### config.mk
export PLATFORM = ihp-sg13g2
export DESIGN_NAME = spi_tx_sequencer
export DESIGN_NICKNAME = d
export VERILOG_FILES = /design/src/rtl/spi_tx_sequencer.sv
export SDC_FILE = /design/constraint.sdc
export NUM_CORES = 1
export LEC_CHECK = 0
export BUFFER_PORTS_ARGS = -buffer_cell sg13g2_buf_2
export CAP_MARGIN = 10
export CORE_AREA = 25 25 190 193
export CTS_CLUSTER_DIAMETER = 80
export DETAILED_ROUTE_END_ITERATION = 10
export DIE_AREA = 0 0 215 218
export GPL_ROUTABILITY_DRIVEN = 0
export SETUP_SLACK_MARGIN = 0.1
export SYNTH_ARGS = -nofsm -noshare
export SYNTH_HDL_FRONTEND = slang
export SYNTH_SLANG_ARGS = --single-unit
### constraint.sdc
create_clock -name clk -period 2.2 [get_ports clk]
set_input_delay 0.33 -clock clk [delete_from_list [all_inputs] [get_ports clk]]
set_output_delay 0.33 -clock clk [all_outputs]
set_load 0.02 [all_outputs]
### src/rtl/spi_tx_sequencer.sv
// spi_tx_sequencer: byte FIFO feeding a one-byte-at-a-time SPI transfer sequencer.
// Each queued byte is presented on data_sent and announced with a start_bit
// pulse; the master's reply is captured XFER_CYCLES cycles later.
module spi_tx_sequencer #(
    parameter int DEPTH       = 8,
    parameter int XFER_CYCLES = 40
) (
    input  logic                   clk,
    input  logic                   rst,
    input  logic                   wr_en,
    input  logic [7:0]             wr_data,
    input  logic [7:0]             rx_data_in,
    output logic                   start_bit,
    output logic [7:0]             data_sent,
    output logic [7:0]             rx_data,
    output logic                   rx_valid,
    output logic                   full,
    output logic                   empty,
    output logic [$clog2(DEPTH):0] level,
    output logic                   busy,
    output logic                   overflow
);
    localparam int AW = $clog2(DEPTH);
    localparam int CW = $clog2(XFER_CYCLES + 1);

    typedef enum logic [1:0] {IDLE, START, WAIT, CAPTURE} state_t;

    state_t        state;
    state_t        state_next;
    logic [7:0]    mem [DEPTH];
    logic [AW:0]   wr_ptr;
    logic [AW:0]   rd_ptr;
    logic [AW:0]   wr_ptr_next;
    logic [AW:0]   rd_ptr_next;
    logic [AW:0]   level_next;
    logic [CW-1:0] cnt;
    logic          push;
    logic          pop;

    // Push/pop decisions and next pointers; the extra pointer MSB separates full from empty.
    always_comb begin
        push        = wr_en && !full;
        pop         = (state == IDLE) && !empty;
        wr_ptr_next = wr_ptr + (AW+1)'(push);
        rd_ptr_next = rd_ptr + (AW+1)'(pop);
        level_next  = wr_ptr_next - rd_ptr_next;
    end

    // Pointers and registered occupancy flags; a write seen while full is dropped and remembered.
    always_ff @(posedge clk) begin
        if (rst) begin
            wr_ptr   <= '0;
            rd_ptr   <= '0;
            level    <= '0;
            full     <= 1'b0;
            empty    <= 1'b1;
            overflow <= 1'b0;
        end else begin
            wr_ptr <= wr_ptr_next;
            rd_ptr <= rd_ptr_next;
            level  <= level_next;
            full   <= (level_next == (AW+1)'(DEPTH));
            empty  <= (level_next == '0);
            if (wr_en && full) begin
                overflow <= 1'b1;
            end
        end
    end

    // Byte storage; contents are meaningful only between the pointers, so no reset is needed.
    always_ff @(posedge clk) begin
        if (push && !rst) begin
            mem[wr_ptr[AW-1:0]] <= wr_data;
        end
    end

    // Sequencer registers: state, transfer down-counter, outgoing byte and captured reply.
    always_ff @(posedge clk) begin
        if (rst) begin
            state     <= IDLE;
            cnt       <= '0;
            data_sent <= 8'h00;
            rx_data   <= 8'h00;
        end else begin
            state <= state_next;
            if (pop) begin
                data_sent <= mem[rd_ptr[AW-1:0]];
            end
            if (state == START) begin
                cnt <= CW'(XFER_CYCLES - 1);
            end else if (state == WAIT) begin
                cnt <= cnt - CW'(1);
            end
            // Sample on the edge into CAPTURE so rx_data is already valid while rx_valid is high.
            if (state == WAIT && cnt == '0) begin
                rx_data <= rx_data_in;
            end
        end
    end

    // Next-state logic and the one-cycle strobes decoded from the current state.
    always_comb begin
        state_next = state;
        start_bit  = 1'b0;
        rx_valid   = 1'b0;
        busy       = (state != IDLE);
        case (state)
            IDLE: begin
                if (!empty) begin
                    state_next = START;
                end
            end
            START: begin
                start_bit  = 1'b1;
                state_next = WAIT;
            end
            WAIT: begin
                if (cnt == '0) begin
                    state_next = CAPTURE;
                end
            end
            CAPTURE: begin
                rx_valid   = 1'b1;
                state_next = IDLE;
            end
            default: begin
                state_next = IDLE;
            end
        endcase
    end

endmodule

Yosys cells after proc, flatten, opt, wreduce, memory -nomap -nowiden
Memories as Yosys holds them, arrays and structs flattened. A register that Yosys moved wholly into a read port is not among the register bits.
Index checks and enable logic that the tools add are counted.
Widths: inputs -> output; s select.
{"block": "classes", "n_addsub": 4, "n_eq_ne": 6, "mux": 9, "n_reduce_logical": 15}
{"op": "$mux 6", "count": 2}
{"op": "$add 4x1->4", "count": 2}
{"op": "$pmux 2 s4", "count": 1}
{"op": "$logic_not 6->1", "count": 1}
{"op": "$sub 6x1->6 const B", "count": 1}
{"op": "$logic_and 1x1->1", "count": 5}
{"op": "$eq 2x2->1 const B", "count": 2}
{"op": "$eq 4x4->1 const B", "count": 1}
{"op": "$logic_not 4->1", "count": 1}
{"op": "$mux 1", "count": 4}
{"op": "$mux 2", "count": 2}
{"op": "$reduce_bool 2->1", "count": 2}
{"op": "$sub 4x4->4", "count": 1}
{"op": "$logic_not 1->1", "count": 3}
{"op": "$eq 2x1->1 const B", "count": 1}
{"op": "$logic_not 2->1", "count": 1}
{"op": "$ne 2x1->1 const B", "count": 1}
{"op": "$ne 2x2->1 const B", "count": 1}
{"op": "$reduce_and 2->1", "count": 1}
{"op": "$reduce_or 2->1", "count": 1}
{"block": "totals", "reg_bits": 31, "mem_bits_rw": 64, "in_bits": 19, "output_inout_bits": 26, "wordCells": 45, "n_memories": 1}
{"memory": "mem", "depth": 8, "word_bits": 8, "read_ports": 1, "rd_clocked_by_memory_dff": 1, "write_ports": 1, "line_no": "30", "text": "logic [7:0] mem [DEPTH];"}

Depth between registers and ports, before layout
{"block": "logic_depth", "depth_word": 5, "ltp_mapped": 9, "depth_no_buf": 6}

Worst setup path before layout
No wires, ideal clock.
{"block": "synth_timing", "path_type": "register -> register", "from": "reg state[0]", "to": "reg full", "arrival_time_ns": 1.193, "required_time_ns": 2.074, "path_slack_ns": 0.881, "stages_incl_launch_ff": 9, "synth_period_minus_slack_ns": 1.319, "cell_sequence": "dfrbpq_1 buf_16 nor3_2 buf_8 nand3_1 xor2_1 xnor2_1 or4_1 nor3_2"}
{"block": "synth_via", "elab_chain_cells": 5}
{"item": "start: declaration", "line_no": "28", "text": "state_t state;"}
{"item": "start signal: assignment", "line_no": "85", "text": "state <= state_next;"}
{"item": "$logic_not 2->1", "line_no": "43", "text": "pop = (state == IDLE) && !empty;"}
{"item": "$logic_and 1x1->1", "line_no": "43"}
{"item": "$add 4x1->4", "line_no": "45", "text": "rd_ptr_next = rd_ptr + (AW+1)'(pop);"}
{"item": "$sub 4x4->4", "line_no": "46", "text": "level_next = wr_ptr_next - rd_ptr_next;"}
{"item": "$eq 4x4->1", "line_no": "62", "text": "full <= (level_next == (AW+1)'(DEPTH));"}
{"item": "end signal: assignment", "line_no": "62"}
{"item": "end: declaration", "line_no": "17", "text": "output logic full,"}
No other way between the ends.
A chain may end at the register's enable or synchronous reset.

Final worst setup path
Ends and elaborated chain as after synthesis.

==> run summary <==
STA puts the critical path data arrival time at ~1800 ps. For this floorplan the total number of well-tap instances is 0. The number of buffers inserted by hold repair at cts came out at 0. STA puts the critical path data required time at around 2400 ps. For the pin with the worst max-slew slack, the measured transition is 367 ps. The filler-free cell count of the finished design is 580. The upper clock frequency limit is roughly 610 MHz. Setup repair after global routing left no endpoint under its margin. The flow ran to the end, but the final reports show violations. For this run, the number of Yosys warnings is 1.

The analysis attributes to cell leakage a power of 1090 nW. The relative area change from synthesis to final layout is 19.9%. The sequential fraction of the synthesis area came out at between 50 and 60%. After layout, the worst path uses roughly 74% of the clock period. The worst setup path is launched from a register.

Once detail routing completed, the nets flagged for antenna violations numbered 0. Cells with a size suffix above 1 make up 11.2% of the layout. The post-route standard cell area excluding fillers came out at 0.0109 mm^2.

The core footprint is 0.0273 mm^2. The tree is rooted in a sg13g2_buf_8. The critical path is of the reg2reg type. The maximum count of clock buffers along a single path is 2. The count of pins over their slew limit came out at 0. Among all flip-flop cells after synthesis, the most frequent one is sg13g2_dfrbpq_1. The die footprint came out at 0.0469 mm^2. The number of distinct library cells after synthesis is 34. The max-cap check violation count came out at 0. The post-layout utilization of the core is 39.9%. Setup slack on the worst reg-to-reg path comes out at roughly 560 ps. The top cell types in the final layout, fill and taps aside, are sg13g2_dfrbpq_1, sg13g2_tiehi, sg13g2_mux2_1.

Once placement completed, the tool counted placed cells totaling between 500 and 600. The total negative slack for setup checks came out at 0 ps. The total power per unit cell area is 585 mW/mm^2. The first routing iteration left roughly 190 violations. The post-route total power is approximately 6.4 mW. For this run, the detailed router's first-pass iteration total came to 4. The cell count after synthesis came out at between 400 and 500. After detailed routing, the number of remaining DRC violations is 0. The total routing usage reported by global routing is between 4 and 5%. The cell row count is 44. The number of global-route vias before repair came out at around 3600. The number of storage elements in the synthesis netlist is 103. The number of cells upsized or downsized after cts is 0. The per-cell routed wire length came out at ~26 um. 0 antenna diodes ended up in the layout. The clock network latency to the later pin of the worst-skew pair is 300 ps. The count of boundary I/O pins is 45.

The final reports fail on max-fanout violations. For the final database, setup skew stands at about 9.2 ps. The number of clock sinks came out at 103. The detailed-route via count came out at between 3000 and 4000. After synthesis the cells add up to just over 0.009 mm^2. The worst hold path belongs to the class in2reg.

TritonCTS built the clock tree. The worst setup path is captured at a register. The max-fanout violation count was 1. Port buffering added 44 buffers. After clock tree synthesis, the setup repair step added 0 buffers. The launching instance or port of the critical path is state[0]$_SDFFE_PP0P_. The final global-route overflow total came out at 0. The initial core utilization is 33.3%. The final number of setup-violating endpoints is 0. The maximum fanout count along the critical path came out at 8. The worst-case headroom to the max-slew limit came out at between 80% and 90%.

The number of nets in the final layout came out at 592. Following the worst setup path forward leads to its endpoint at full$_SDFF_PP0_. The final HPWL from detailed placement is 11500 um. The hold violation total from the final report is 0. The largest net degree at the start of global routing is 17. The final layout contains routed wiring with a total length of around 15000 um. The worst path needs around 1600 ps of the cycle, external delays included.

The worst-case IR drop observed on VDD is between 5000 and 6000 uV. The die width is between 200 and 250 um. The first global-routing pass estimated ~24000 um of wire. The number of antenna violations at the first check in global routing is 0. The number of vias per cell after detailed routing is about 5.7. The clock transition at the registers of the reported paths is 30 ps. In this run, CTS created clock tree buffers numbering 17. The worst register-to-register path ends at full$_SDFF_PP0_. Dividing the synthesized area by the synthesized cell count gives 21.9 um^2. In this run the critical register-to-register path is launched from state[0]$_SDFFE_PP0P_.

In this run the vertical extent of the chip is roughly 220 um. The number of levels in the clock H-tree is 4. The cell area after placement is 0.0101 mm^2. The worst register-to-register path has a depth of 7.
## metal layers
metal   track usage (%)  share of wire [%]  vias up  routed length (um)
Metal1                -                  -     1783                   -
Metal2             10.8                 53     1492                8110
Metal3             7.68                 46       41                7040
Metal4                0                1.3        0                 203
Metal5                0                  0        -                   0
## cells by family after synthesis
logic type	Yosys count	share of synthesized area [%]
other	1	0.0798
DFF	103	55.5
AOI/OAI and AO/OA	31	3.37
buffers and inverters	46	4.31
xor gates and xnor gates	16	2.55
and+or+nand+nor	129	12.8
muxes	90	21.5
## area by class of cell
type,instances,area [um^2]
multi-input combinational,266,3650
fill,1648,16400
clock inverter,9,49.0
inverter,8,45.4
sequential,103,5050
tie,103,748
clock buffer,17,749
timing repair buffer,74,617
## power by group
part / switching [mW] / total [mW] / internal (mW)
Clock: 0.547 / 1.65 / 1.10
Sequential: 0.202 / 3.39 / 3.19
Combinational: 0.661 / 1.34 / 0.682
## how the worst min path moves through the flow
stage,startpoint,to,slack [ps],depth (start not counted)
after detailed placement,overflow$_SDFFE_PP0P_,overflow$_SDFFE_PP0P_,280,2
after global routing,wr_en,overflow$_SDFFE_PP0P_,220,3
final,wr_en,overflow$_SDFFE_PP0P_,250,3
after global placement,overflow$_SDFFE_PP0P_,overflow$_SDFFE_PP0P_,280,2
after floorplan,mem[4][0]$_DFFE_PP_,mem[4][0]$_DFFE_PP_,300,1
after CTS,wr_en,overflow$_SDFFE_PP0P_,230,3
## worst max-delay path, cell delays in order (launching register included)
cell and delay [ps]:
sg13g2_dfrbpq_1 250, sg13g2_nor3_2 170, sg13g2_buf_1 210, sg13g2_nand3_1 170, sg13g2_xor2_1 230, sg13g2_xnor2_1 190
sg13g2_or4_1 240, sg13g2_nor3_2 60
## through the flow
step / worst slack (ps) / hold WS [ps]
2_1_floorplan: 881 / 299
3_3_place_gp: 629 / 276
3_5_place_dp: 567 / 285
4_1_cts: 574 / 227
5_1_grt: 391 / 224
6_report: 561 / 248
## registers in the layout (all words and copies together) (netlist names)
signal / flops
empty: 1
data_sent: 8
state: 2
level: 4
overflow: 1
rx_data: 8
full: 1
rd_ptr: 4
cnt: 6
mem: 64
wr_ptr: 4
## Yosys cell counts (4+ instances only)
master | instances | area [um^2]
sg13g2_nand4_1 | 5 | 54.4
sg13g2_nand2b_1 | 4 | 36.3
sg13g2_nor2_1 | 33 | 240
sg13g2_xnor2_1 | 13 | 189
sg13g2_or2_1 | 4 | 36.3
sg13g2_and2_1 | 13 | 118
sg13g2_nor4_1 | 5 | 54.4
sg13g2_dfrbpq_1 | 103 | 5050
sg13g2_nor2b_1 | 4 | 36.3
sg13g2_mux4_1 | 16 | 610
sg13g2_nand3_1 | 11 | 99.8
sg13g2_nor3_1 | 12 | 109
sg13g2_mux2_1 | 74 | 1340
sg13g2_inv_1 | 7 | 38.1
sg13g2_a21oi_1 | 6 | 54.4
sg13g2_nand2_1 | 22 | 160
sg13g2_nand3b_1 | 4 | 50.8
sg13g2_and3_1 | 4 | 50.8
sg13g2_buf_2 | 5 | 45.4
sg13g2_o21ai_1 | 18 | 163
sg13g2_buf_1 | 30 | 218
sg13g2_or4_1 | 4 | 58.1
Note: power is estimated with default switching activity, not from simulation.
